File: src/rtl/div_iter.sv
// Iterative radix-2 restoring divider for DIV/DIVU.
// Result c = {remainder, quotient}; latency WIDTH+1 cycles from accept to out_valid.
// A synchronous flush cancels any operation and returns to idle.
module div_iter #(
  parameter int unsigned WIDTH = 32
) (
  input  logic               clk,
  input  logic               resetn,
  input  logic               flush,
  input  logic               in_valid,
  output logic               in_ready,
  input  logic [WIDTH-1:0]   a,
  input  logic [WIDTH-1:0]   b,
  input  logic               signed_en,
  output logic               out_valid,
  input  logic               out_ready,
  output logic [2*WIDTH-1:0] c
);

  localparam int unsigned CntW = $clog2(WIDTH);
  localparam logic [CntW-1:0] LastCnt = CntW'(WIDTH - 1);
  localparam logic [WIDTH-1:0] One = WIDTH'(1);

  typedef enum logic [1:0] {StIdle, StBusy, StDone} state_e;

  state_e               state_q, state_d;
  logic [CntW-1:0]      cnt_q, cnt_d;
  logic [WIDTH-1:0]     rem_q, rem_d;
  logic [WIDTH-1:0]     quo_q, quo_d;     // dividend shifts out the top, quotient in the bottom
  logic [WIDTH-1:0]     dvsr_q, dvsr_d;
  logic [WIDTH-1:0]     raw_a_q, raw_a_d;
  logic                 sign_a_q, sign_a_d;
  logic                 sign_b_q, sign_b_d;
  logic                 dz_q, dz_d;
  logic [2*WIDTH-1:0]   c_q, c_d;

  logic [WIDTH:0]       partial;
  logic [WIDTH:0]       diff;
  logic                 in_sign_a, in_sign_b;
  logic [WIDTH-1:0]     fix_q, fix_r;

  assign in_ready  = (state_q == StIdle);
  assign out_valid = (state_q == StDone);
  assign c         = c_q;

  // One restoring step: shift next dividend bit into the partial remainder, trial-subtract.
  always_comb begin
    partial = {rem_q, quo_q[WIDTH-1]};
    diff    = partial - {1'b0, dvsr_q};
  end

  // Next-state and datapath updates; flush overrides every handshake.
  always_comb begin
    state_d  = state_q;
    cnt_d    = cnt_q;
    rem_d    = rem_q;
    quo_d    = quo_q;
    dvsr_d   = dvsr_q;
    raw_a_d  = raw_a_q;
    sign_a_d = sign_a_q;
    sign_b_d = sign_b_q;
    dz_d     = dz_q;
    c_d      = c_q;
    fix_q    = '0;
    fix_r    = '0;

    in_sign_a = signed_en & a[WIDTH-1];
    in_sign_b = signed_en & b[WIDTH-1];

    unique case (state_q)
      StIdle: begin
        if (in_valid && !flush) begin
          state_d  = StBusy;
          cnt_d    = '0;
          rem_d    = '0;
          quo_d    = in_sign_a ? (~a + One) : a;
          dvsr_d   = in_sign_b ? (~b + One) : b;
          raw_a_d  = a;
          sign_a_d = in_sign_a;
          sign_b_d = in_sign_b;
          dz_d     = (b == '0);
        end
      end
      StBusy: begin
        if (!diff[WIDTH]) begin
          rem_d = diff[WIDTH-1:0];
          quo_d = {quo_q[WIDTH-2:0], 1'b1};
        end else begin
          rem_d = partial[WIDTH-1:0];
          quo_d = {quo_q[WIDTH-2:0], 1'b0};
        end
        cnt_d = cnt_q + CntW'(1);
        if (cnt_q == LastCnt) begin
          state_d = StDone;
          cnt_d   = '0;
          // Quotient sign is sign(a)^sign(b); remainder follows the dividend.
          fix_q = (sign_a_q ^ sign_b_q) ? (~quo_d + One) : quo_d;
          fix_r = sign_a_q ? (~rem_d + One) : rem_d;
          if (!flush) begin
            c_d = dz_q ? {raw_a_q, {WIDTH{1'b1}}} : {fix_r, fix_q};
          end
        end
      end
      StDone: begin
        if (out_ready) begin
          state_d = StIdle;
        end
      end
      default: state_d = StIdle;
    endcase

    if (flush) begin
      state_d = StIdle;
      cnt_d   = '0;
    end
  end

  // State and datapath registers; reset aborts any operation immediately.
  always_ff @(posedge clk or negedge resetn) begin
    if (!resetn) begin
      state_q  <= StIdle;
      cnt_q    <= '0;
      rem_q    <= '0;
      quo_q    <= '0;
      dvsr_q   <= '0;
      raw_a_q  <= '0;
      sign_a_q <= 1'b0;
      sign_b_q <= 1'b0;
      dz_q     <= 1'b0;
      c_q      <= '0;
    end else begin
      state_q  <= state_d;
      cnt_q    <= cnt_d;
      rem_q    <= rem_d;
      quo_q    <= quo_d;
      dvsr_q   <= dvsr_d;
      raw_a_q  <= raw_a_d;
      sign_a_q <= sign_a_d;
      sign_b_q <= sign_b_d;
      dz_q     <= dz_d;
      c_q      <= c_d;
    end
  end

endmodule

File: config.mk
export PLATFORM = asap7
export DESIGN_NAME = div_iter
export DESIGN_NICKNAME = d
export VERILOG_FILES = /design/src/rtl/div_iter.sv
export SDC_FILE = /design/constraint.sdc
export NUM_CORES = 1
export LEC_CHECK = 0
export BUFFER_PORTS_ARGS = -buffer_cell BUFx2_ASAP7_75t_R
export CORE_MARGIN = 1.2
export CORE_UTILIZATION = 50
export CORNER = TC
export CTS_BUF_LIST = BUFx4_ASAP7_75t_R BUFx8_ASAP7_75t_R BUFx16f_ASAP7_75t_R
export DETAILED_ROUTE_END_ITERATION = 7
export GPL_ROUTABILITY_DRIVEN = 0
export GPL_TIMING_DRIVEN = 0
export PLACE_DENSITY = 0.77
export SYNTH_ARGS = -nofsm -noshare
export SYNTH_HDL_FRONTEND = slang
export SYNTH_SLANG_ARGS = --single-unit
File: constraint.sdc
# times in ps, capacitances in fF
create_clock -name clk -period 600 [get_ports clk]
set_clock_uncertainty 10 [all_clocks]
set_input_delay 90 -clock clk [delete_from_list [all_inputs] [get_ports clk]]
set_output_delay 90 -clock clk [all_outputs]
set_load 2 [all_outputs]
==> impl_results.md, run 1 <==
- Clk root buf: BUFx4
- Avg Cell Area, Syn: about 0.14 um^2
- Routed wire length: just over 6000 um
- Clock-pin slew on the worst setup and hold paths: roughly 18 ps
- Iter 0 DRT Violations: around 420
- Final Hold Fails: 0
- Detailed-routing wirelength on M2: 1941 um
- Synth Flop Type: DFFASRHQNx1
- Core Rows: 77
- Fmax: 1604 MHz
- Vias in the first global route: 16,320
- CP Max Fanout: 7
- Final worst slack: -23.42 ps
- Pre-Repair DR Iteration Count: 4
- Max clock buf depth: 3
- Worst EP arrival: 694 ps
- Non-filler cells in the finished layout: 2,321
- Startpoint class of the critical path: register
- CTS tree: built
- Core area: about 440 um^2
- Final min period: 623.4 ps
- M4 Usage GRT: 3.545%
- GR Util M3: between 20% and 30%
- Largest net degree at the start of global routing: 61
- Clock sink total: 202
- IO buf count: 134
- Share of layout cells above drive strength 1: 44.12%
- Wire per inst: 2.603 um
- Crit Path Class: reg -> reg
- Failing checks: setup timing
- M3 WL post-DR: 2952 um
- Filler cells: between 2,000 and 2,500
- Number of library cell types mapped by synthesis: 37
- Avg Vias per Cell: 7.994
- Final ANT Viol Nets: 0
- Yosys warning count: 1
- Total gr overflow: 0
- Register area share after synthesis: 34.21%
- Initial core utilization: between 50% and 60%
- Cell Pwr Density: between 9000 and 10,000 nW/um^2
- GRT Total Usage: 12.54%
- Synthesized cell area: 223.9 um^2
- Leakage power: 226.5 nW
- Final HPWL DP: 4584 um
- Rel. slew slack: 67.62%
- Peak supply drop: between 4 and 5 mV
- Final Core Density: around 62%
- Post-Synthesis Cells: 1,640
- Antenna diodes: 0
- Hold Crit Class: in -> reg
- Skew-Pair Late Insertion Delay: 108 ps
- Layout Nets: 2,218
- First-pass GRT wire length: 8958 um
- Pre-CTS setup slack: -110.3 ps
- #FFs+latches synth: 202
- M4 Routed Length: 908 um
- Outcome: complete, but fails checks
- GR peak layer: M2
- Max Cap Viol: 0
- CTS buffer count: 26
- Worst setup EP type: register
- Die X: 23.56 um
- RSZ-0062 raised after global routing: yes
- Vias: 18,550
- Critical Path RT: 671 ps
- Post-synth ARST share: 100.0%
- M2 usage: 28.82%
- Tcrit/Tclk final: 103.9%
- I/O pin cnt: about 140
- Max Slew Vio Count: 0
- Die height: 23.56 um
- Actual slew at the worst max-slew pin: 103.6 ps
- # placed instances: 2,132
- Fin Hold WS: 5.543 ps
- Layout Area Growth over Synthesis: 21.04%
- DRC Markers: 0
- Fin Setup TNS: -356.2 ps
- Final setup viols: 28
- H-tree depth: 1
- Die area: 555.0 um^2
-- worst max-delay path: stages (launching register included) --
cell and delay [ps]:
DFFASRHQNx1 76, AND2x4 30, FAx1 25, MAJx2 35, MAJx2 26, AO21x1 26
AND4x2 44, OAI21x1 23, BUFx6f 30, AND3x4 34, BUFx6f 22, OR3x1 30
OA211x2 46, AND2x4 26, OA21x2 30, XOR2x2 35, OA211x2 25, AO21x1 16
-- routing by layer --
metal / part of all wire (%) / vias to the layer above
M1: - / 6586
M2: 32 / 10130
M3: 49 / 1623
M4: 15 / 207
M5: 3.9 / 8
M6: 0.033 / 0
M7: 0 / -
-- cells by family (layout without fill, tap and decap cells) --
group                      after synthesis  in the layout  synth area share [%]
DFF                                    202            202                 34.21
buffers and inverters                  225            550                 5.673
xor gates and xnor gates               177            177                 12.68
adders and majority gates               16             16                0.9704
and+or+nand+nor                        501            501                 20.33
other                                    1            202               0.01954
AOI/OAI and AO/OA                      518            519                 26.12
-- area by class of cell --
type	instances	area, um^2	share of cell area (%)
plain buffers	94	7.392	2.728
clock buffers	43	6.794	2.507
clock inverters	5	0.6269	0.2314
inverters	127	5.599	2.066
multi-input cells	1213	136.6	50.43
flip-flops and latches	202	76.57	28.26
well taps	154	4.491	1.657
tie cells	202	8.835	3.261
repair buffers	281	24.01	8.862
-- synthesized netlist by cell type, types with 2 or more instances --
library cell	instances	area, um^2
AND2x2	106	9.273
AND3x1	59	5.161
AND4x1	38	3.878
AND5x1	11	1.283
AO211x2	3	0.6998
AO21x1	168	14.70
AO221x1	12	1.750
AO22x1	10	1.312
AO31x2	7	1.633
AO32x1	11	1.283
AOI211x1	3	0.5249
AOI21x1	32	3.732
AOI221x1	5	1.021
AOI22x1	30	4.374
BUFx2	98	7.144
DFFASRHQNx1	202	76.57
INVx1	127	5.555
MAJx2	15	1.968
NAND2x1	80	6.998
NAND3x1	3	0.4811
NOR2x1	50	4.374
OA211x2	52	6.065
OA21x2	98	10.00
OA222x2	8	1.400
OA31x2	2	0.4374
OAI21x1	58	6.765
OAI22x1	18	2.624
OR2x2	38	3.324
OR3x1	89	7.786
OR4x1	16	1.633
OR5x1	10	1.166
XNOR2x2	141	22.61
XOR2x2	36	5.774
-- cells in the final DEF (no fill, tap or decap), types with 11 or more instances in the layout --
| cell | netlist | routed |
|---|---|---|
| OAI21x1 | 58 | 58 |
| OA211x2 | 52 | 52 |
| AOI22x1 | 30 | 30 |
| AND2x2 | 106 | 100 |
| OR3x1 | 89 | 88 |
| BUFx6f | 0 | 22 |
| NAND2x1 | 80 | 77 |
| OR2x2 | 38 | 37 |
| AO221x1 | 12 | 12 |
| AO32x1 | 11 | 11 |
| OA21x2 | 98 | 99 |
| OR4x1 | 16 | 16 |
| MAJx2 | 15 | 15 |
| AO21x1 | 168 | 164 |
| AND4x1 | 38 | 33 |
| BUFx8 | 0 | 33 |
| NOR2x1 | 50 | 50 |
| TIEHIx1 | 1 | 202 |
| OAI22x1 | 18 | 18 |
| BUFx2 | 98 | 256 |
| XNOR2x2 | 141 | 141 |
| AND3x1 | 59 | 55 |
| XOR2x2 | 36 | 36 |
| DFFASRHQNx1 | 202 | 202 |
| INVx1 | 127 | 124 |
| BUFx3 | 0 | 94 |
| AOI21x1 | 32 | 32 |
-- metrics by stage --
step	power [mW]	cell area (um^2)
3_3_place_gp	1.857	248.0
2_1_floorplan	1.687	233.7
5_1_grt	2.532	271.0
3_5_place_dp	1.872	249.3
6_report	2.473	271.0
4_1_cts	2.402	266.3
-- where the power goes --
| part | internal (mW) | switching, mW | leakage, nW |
|---|---|---|---|
| clock network | 0.217 | 0.157 | 9.53 |
| registers | 0.423 | 0.100 | 35.3 |
| logic | 0.855 | 0.719 | 182 |
-- final timing paths --
path / start / to / slack (ps) / cells past startpoint
worst max-delay path: quo_q[31]$_DFFE_PN0P_ / c[43]$_DFFE_PN0P_ / -23 / 17
worst min-delay path: a[20] / raw_a_q[20]$_DFFE_PN0P_ / 6 / 2
worst max register to register: quo_q[31]$_DFFE_PN0P_ / c[43]$_DFFE_PN0P_ / -23 / 17
worst min register to register: c[24]$_DFFE_PN0P_ / c[24]$_DFFE_PN0P_ / 47 / 1
max in group asynchronous: resetn / dvsr_q[25]$_DFFE_PN0P_ / 438 / 5
min in group asynchronous: resetn / rem_q[7]$_DFFE_PN0P_ / 14 / 3
-- sequential cells by signal (all words and copies together) (netlist names) --
name,count
c,64
dvsr_q,32
dz_q,1
rem_q,32
raw_a_q,32
cnt_q,5
state_q,2
sign_a_q,1
sign_b_q,1
quo_q,32
-- timing repair --
| action | 4_1_cts | 5_1_grt |
|---|---|---|
| pin swaps | 77 | 64 |
| setup buffers | 67 | 37 |
| setup endpoints to repair | 52 | 49 |
| gates cloned | 4 | 0 |
| endpoints found under the hold margin | 60 | 18 |
| hold buffers | 20 | 18 |
| resized for setup | 41 | 13 |
Note: power is estimated with default switching activity, not from simulation.
==> run 2: changes to the inputs <==
==> config.mk (replaced) <==
export PLATFORM = asap7
export DESIGN_NAME = div_iter
export DESIGN_NICKNAME = d
export VERILOG_FILES = /design/src/rtl/div_iter.sv
export SDC_FILE = /design/constraint.sdc
export NUM_CORES = 1
export LEC_CHECK = 0
export CORE_MARGIN = 1.2
export CORE_UTILIZATION = 50
export CORNER = TC
export CTS_BUF_LIST = BUFx4_ASAP7_75t_R BUFx8_ASAP7_75t_R BUFx16f_ASAP7_75t_R
export DETAILED_ROUTE_END_ITERATION = 7
export DONT_BUFFER_PORTS = 1
export GPL_ROUTABILITY_DRIVEN = 0
export GPL_TIMING_DRIVEN = 0
export PLACE_DENSITY = 0.74
export SKIP_CTS_REPAIR_TIMING = 1
export SYNTH_ARGS = -nofsm -noshare
export SYNTH_HDL_FRONTEND = slang
export SYNTH_SLANG_ARGS = --single-unit
==> impl_results.md, run 2 (same netlist as run 1, synthesis figures left out) <==
- Cell Pwr Density: 9063 nW/um^2 (-0.67%)
- Share of layout cells above drive strength 1: 40.23% (-3.9 points)
- Most used cell, CP: BUFx6f
- Max clock buf depth: 3 (unchanged)
- Final min period: 652.6 ps (+29.20 ps)
- Iter 0 DRT Violations: 456 (+8.3%)
- Most frequent cells in the layout: DFFASRHQNx1 (202), TIEHIx1 (202), BUFx2 (178)
- Internal power: 1.387 mW (-7.3%)
- Failing checks: hold timing, slew limit, setup timing
- Worst EP arrival: 727 ps (+33 ps)
- Filler cells: 2,280 (+6.0%)
- Outcome: complete, but fails checks
- Final Hold Fails: 1 (+1)
- RR Endpoint: c[30]$_DFFE_PN0P_
- Fmax: 1532 MHz (-4.5%)
- Sequential share of power: 22.6% (+1.4 points)
- Core area: 439.0 um^2 (unchanged)
- FF-to-FF setup slack: -53 ps (-29 ps)
- Hold Crit Class: in -> async
- First-pass GRT wire length: 8532 um (-4.8%)
- Final worst slack: -52.62 ps (-29.20 ps)
- Largest net degree at the start of global routing: 203 (+230%)
- Final instance area: 257.4 um^2 (-5.0%)
- Skew-Pair Late Insertion Delay: 107 ps (about the same)
- GRT Total Usage: 12.01% (-0.53 points)
- Peak supply drop: 3.784 mV (-20%)
- Max Slew Vio Count: 181 (+181)
- Clock sink total: 202 (unchanged)
- DRC Markers: 0 (unchanged)
- Antenna diodes: 0 (unchanged)
- Initial core utilization: 51.00% (unchanged)
- Startpoint class of the critical path: register
- Clk network pwr share: 13.9% (-1.2 points)
- Core Rows: 77 (unchanged)
- Final Power: 2.333 mW (-5.6%)
- Vias in the first global route: 14,950 (-8.4%)
- Rel. slew slack: -29.73% (-97 points)
- Layout Nets: 2,082 (-6.1%)
- Wire per inst: 2.741 um (+5.3%)
- Fin Hold WS: -0.8376 ps (-6.381 ps)
- Actual slew at the worst max-slew pin: 415.1 ps (+311.5 ps)
- R2R cell count: 18 (+1)
- RSZ-0062 raised after global routing: yes
- Fin Setup TNS: -1496 ps (-1139 ps)
- Max incr delay on CP: 61 ps (-15 ps)
- Slowest CP cell: DFFASRHQNx1
- Cell breakdown of the critical path: BUFx6f, AND2x4, FAx1, MAJx2, MAJx2, AO21x1, AND4x1, BUFx6f, OA21x2, OR3x2, BUFx6f, AND5x2, AND4x2, AND4x1, AO21x2, OA211x2, XNOR2x2, AOI22x1
- Clock-pin slew on the worst setup and hold paths: 16 ps (-2 ps)
- Crit Path Class: reg -> reg
- Vias: 17,780 (-4.2%)
- Max Cap Viol: 0 (unchanged)
- Placed cell area: 238.2 um^2 (-4.5%)
- Tcrit/Tclk final: 108.8% (+4.9 points)
- Die area: 555.0 um^2 (unchanged)
- CP Max Fanout: 7 (unchanged)
- I/O pin cnt: 136 (unchanged)
- NetSw: 946.2 uW (-3.1%)
- CTS tree: built
- Worst setup EP type: register
- Routed wire length: 5976 um (-1.1%)
- Clk root buf: BUFx4
- Final HPWL DP: 4485 um (-2.2%)
- H-tree depth: 1 (unchanged)
- IO buf count: 0 (-100%)
- Final setup viols: 44 (+57%)
- Gate power share: 63.5% (-0.2 points)
- Die height: 23.56 um (unchanged)
- Leakage power: 203.0 nW (-10%)
- Critical Path RT: 674 ps (+3 ps)
- Register area: 76.57 um^2 (unchanged)
- Avg Vias per Cell: 8.154 (+2.0%)
- Layout Area Growth over Synthesis: 14.99%
- Pre-Repair DR Iteration Count: 6 (+2)
- Total gr overflow: 0 (unchanged)
- Reg-to-Reg Start: quo_q[31]$_DFFE_PN0P_
- Final ANT Viol Nets: 0 (unchanged)
- Number of flip-flops in the largest register: 64 (unchanged)
- CTS buffer count: 26 (unchanged)
- Multi-input gate area: 136.3 um^2 (-0.23%)
- Switch share: 40.56% (+1.1 points)
- Die X: 23.56 um (unchanged)
==> run 2: critical path, delay by kind of cell, from the launching register on <==
kind                       cells  cell delay, ps
and+or+nand+nor                6             227
AOI/OAI and AO/OA              5             124
adders and majority gates      3              89
buffers and inverters          3              71
DFF                            1              61
xor gates and xnor gates       1              36
==> run 2: stage by stage <==
stage          instances  util [%]  hold WS [ps]  setup slack, ps
6_report            2180     58.64       -0.8376           -52.62
3_3_place_gp        1995     54.26         46.72           -90.70
2_1_floorplan       1841         -         45.18           -42.70
4_1_cts             2038     55.65        -44.85           -94.61
3_5_place_dp        1995     54.26         47.29           -94.04
5_1_grt             2180     58.64       0.01514           -61.82
==> run 2: per-layer routing <==
metal / global-route usage, % / routed length (um) / part of all wire (%) / vias up
M7: 0 / 0 / 0 / -
M6: 0 / 8 / 0.13 / 0
M5: 2.861 / 196 / 3.3 / 4
M4: 4.055 / 906 / 15 / 148
M3: 23.88 / 2879 / 48 / 1467
M2: 28.11 / 1985 / 33 / 9849
M1: - / - / - / 6307
==> run 2: power groups by stage <==
stage | sequential, mW | clock, mW | combinational (mW)
floorplan | 0.513 | 0 | 1.17
global placement | 0.532 | 0 | 1.30
detailed placement | 0.533 | 0 | 1.32
CTS | 0.526 | 0.323 | 1.32
global route | 0.532 | 0.337 | 1.52
finish | 0.527 | 0.323 | 1.48
==> run 2: final cells by class <==
| class | count | area share [%] |
|---|---|---|
| multi-input cells | 1212 | 52.96 |
| flip-flops and latches | 202 | 29.75 |
| repair buffers | 144 | 4.588 |
| tie cells | 202 | 3.432 |
| plain buffers | 96 | 2.979 |
| inverters | 127 | 2.181 |
| clock buffers | 34 | 2.028 |
| well taps | 154 | 1.745 |
| clock inverters | 9 | 0.3398 |
==> run 2: worst max-delay path by stage <==
| stage | start | cells after the start | end |
|---|---|---|---|
| floorplan | b[0] | 14 | dvsr_q[31]$_DFFE_PN0P_ |
| global placement | quo_q[31]$_DFFE_PN0P_ | 18 | c[62]$_DFFE_PN0P_ |
| detailed placement | dvsr_q[18]$_DFFE_PN0P_ | 17 | c[62]$_DFFE_PN0P_ |
| CTS | dvsr_q[18]$_DFFE_PN0P_ | 17 | c[62]$_DFFE_PN0P_ |
| global route | quo_q[31]$_DFFE_PN0P_ | 18 | c[57]$_DFFE_PN0P_ |
| finish | quo_q[31]$_DFFE_PN0P_ | 18 | c[30]$_DFFE_PN0P_ |
==> run 3: changes to the inputs <==
--- a/config.mk
+++ b/config.mk
@@ -9,11 +9,12 @@
 export CORE_UTILIZATION = 50
 export CORNER = TC
 export CTS_BUF_LIST = BUFx4_ASAP7_75t_R BUFx8_ASAP7_75t_R BUFx16f_ASAP7_75t_R
+export CTS_CLUSTER_SIZE = 12
 export DETAILED_ROUTE_END_ITERATION = 7
 export DONT_BUFFER_PORTS = 1
 export GPL_ROUTABILITY_DRIVEN = 0
 export GPL_TIMING_DRIVEN = 0
-export PLACE_DENSITY = 0.74
+export PLACE_DENSITY = 0.72
 export SKIP_CTS_REPAIR_TIMING = 1
 export SYNTH_ARGS = -nofsm -noshare
 export SYNTH_HDL_FRONTEND = slang
==> constraint.sdc (replaced) <==
# times in ps, capacitances in fF
create_clock -name clk -period 680 [get_ports clk]
set_clock_uncertainty 10 [all_clocks]
set_input_delay 102 -clock clk [delete_from_list [all_inputs] [get_ports clk]]
set_output_delay 102 -clock clk [all_outputs]
set_load 2 [all_outputs]
==> impl_results.md, run 3 (same netlist as run 1, synthesis figures left out) <==
- Tcrit/Tclk final: 99.44% (-9.3 points)
- Critical Path RT: 754 ps (+80 ps)
- Actual slew at the worst max-slew pin: 246.0 ps (-169.2 ps)
- Routed wire length: 5933 um (-0.72%)
- Layout Nets: 2,005 (-3.7%)
- RR Endpoint: c[63]$_DFFE_PN0P_
- Final instance area: 251.1 um^2 (-2.5%)
- Share of layout cells above drive strength 1: 37.56% (-2.7 points)
- Crit. Startpoint: quo_q[31]$_DFFE_PN0P_
- Skew-Pair Late Insertion Delay: 106 ps (about the same)
- DRC Markers: 0 (unchanged)
- Most frequent cells in the layout: DFFASRHQNx1 (202), TIEHIx1 (202), AO21x1 (167)
- Cell Pwr Density: 7953 nW/um^2 (-12%)
- Peak supply drop: 3.349 mV (-12%)
- Final Hold Fails: 0 (-1)
- Clock-pin slew on the worst setup and hold paths: 17 ps (about the same)
- Fin Setup TNS: 0 ps (+1496 ps)
- First-pass GRT wire length: 8540 um (about the same)
- Fmax: 1479 MHz (-3.5%)
- Die area: 555.0 um^2 (unchanged)
- Max Cap Viol: 0 (unchanged)
- Outcome: completed
- Placed cell area: 237.1 um^2 (-0.44%)
- Reg-to-Reg Start: quo_q[31]$_DFFE_PN0P_
- Leakage power: 194.3 nW (-4.3%)
- Wire per inst: 2.815 um (+2.7%)
- Max Slew Vio Count: 0 (-100%)
- CP Max Fanout: 8 (+1)
- CTS buffer count: 26 (unchanged)
- Number of flip-flops in the largest register: 64 (unchanged)
- GRT Total Usage: 12.09% (+0.082 points)
- Initial core utilization: 51.00% (unchanged)
- Filler cells: 2,351 (+3.1%)
- Core area: 439.0 um^2 (unchanged)
- Final min period: 676.2 ps (+23.55 ps)
- Startpoint class of the critical path: register
- Rel. slew slack: 23.14% (+53 points)
- Final setup viols: 0 (-100%)
- Worst EP arrival: 751 ps (+24 ps)
- Pre-CTS setup slack: -59.46 ps (+34.58 ps)
- Final Power: 1.997 mW (-14%)
- Avg Vias per Cell: 8.305 (+1.9%)
- Fin Hold WS: 7.513 ps (+8.351 ps)
- Clock sink total: 202 (unchanged)
- I/O pin cnt: 136 (unchanged)
- Largest net degree at the start of global routing: 203 (unchanged)
- Antenna diodes: 0 (unchanged)
- CTS tree: built
- Layout Area Growth over Synthesis: 12.16%
- Die X: 23.56 um (unchanged)
- Final ANT Viol Nets: 0 (unchanged)
- Core Rows: 77 (unchanged)
- Vias: 17,510 (-1.5%)
- Die height: 23.56 um (unchanged)
- Pre-Repair DR Iteration Count: 4 (-2)
- Worst setup path end: c[63]$_DFFE_PN0P_
- R2R cell count: 17 (-1)
- Crit Path Class: reg -> reg
- Final worst slack: 3.831 ps (+56.45 ps)
- H-tree depth: 1 (unchanged)
- Vias in the first global route: 15,070 (+0.76%)
- IO buf count: 0 (unchanged)
- Worst setup EP type: register
- Total gr overflow: 0 (unchanged)
- Hold Crit Class: in -> reg
- FF-to-FF setup slack: 4 ps (+56 ps)
- Iter 0 DRT Violations: 568 (+25%)
- Final HPWL DP: 4550 um (+1.4%)
- Max clock buf depth: 3 (unchanged)
- Clk root buf: BUFx4
## run 3: changes by cell type in the layout (fill, tap and decap cells not counted), sizes merged
cell	previous run	this run
BUF	274	202
INV	135	134
OA21	98	99
## run 3: power by group
| group | leakage, nW | internal, mW | switching, mW |
|---|---|---|---|
| registers | 35.3 | 0.374 | 0.0916 |
| logic | 150 | 0.636 | 0.584 |
| clock network | 8.70 | 0.173 | 0.138 |
## run 3: worst min-delay path by stage
stage	start	end	slack, ps	cells past startpoint
floorplan	c[11]$_DFFE_PN0P_	c[11]$_DFFE_PN0P_	45	1
global placement	c[1]$_DFFE_PN0P_	c[1]$_DFFE_PN0P_	47	1
detailed placement	c[5]$_DFFE_PN0P_	c[5]$_DFFE_PN0P_	47	1
CTS	resetn	quo_q[3]$_DFFE_PN0P_	-32	0
global route	a[9]	raw_a_q[9]$_DFFE_PN0P_	0.5	2
finish	b[29]	dvsr_q[29]$_DFFE_PN0P_	8	2
## run 3: critical path, cell delays in order, from the launching register on
cell and delay, ps:
DFFASRHQNx1 79, AND2x2 36, FAx1 28, MAJx2 37, MAJx2 27, AO21x1 27
AND4x2 56, OAI21x1 29, BUFx6f 30, BUFx6f 20, AND5x1 24, OR5x1 60
OA211x2 55, AND3x1 28, AND4x1 25, OA211x2 33, XNOR2x2 28, AOI221x1 16
## run 3: final cells by class
type / instances / area [um^2] / share of cell area (%)
repair buffers: 67 / 6.051 / 2.410
multi-input cells: 1213 / 135.3 / 53.90
plain buffers: 95 / 7.275 / 2.898
clock buffers: 40 / 6.124 / 2.439
tie cells: 202 / 8.835 / 3.519
well taps: 154 / 4.491 / 1.789
flip-flops and latches: 202 / 76.57 / 30.50
inverters: 127 / 5.613 / 2.236
clock inverters: 8 / 0.7873 / 0.3136
## run 3: per-layer routing
layer | track usage (%) | share of wire [%] | up-vias | wire length [um]
M1 | - | - | 6160 | -
M2 | 27.99 | 34 | 9762 | 2002
M3 | 23.29 | 47 | 1425 | 2777
M4 | 4.510 | 15 | 157 | 908
M5 | 3.782 | 4.1 | 2 | 243
M6 | 0 | 0 | 0 | 0
M7 | 0 | 0 | - | 0
## run 3: per-stage QoR
stage | instances | utilization (%)
floorplan | 1841 | -
global placement | 1995 | 54.02
detailed placement | 1995 | 54.02
CTS | 2043 | 55.60
global route | 2108 | 57.20
finish | 2108 | 57.20
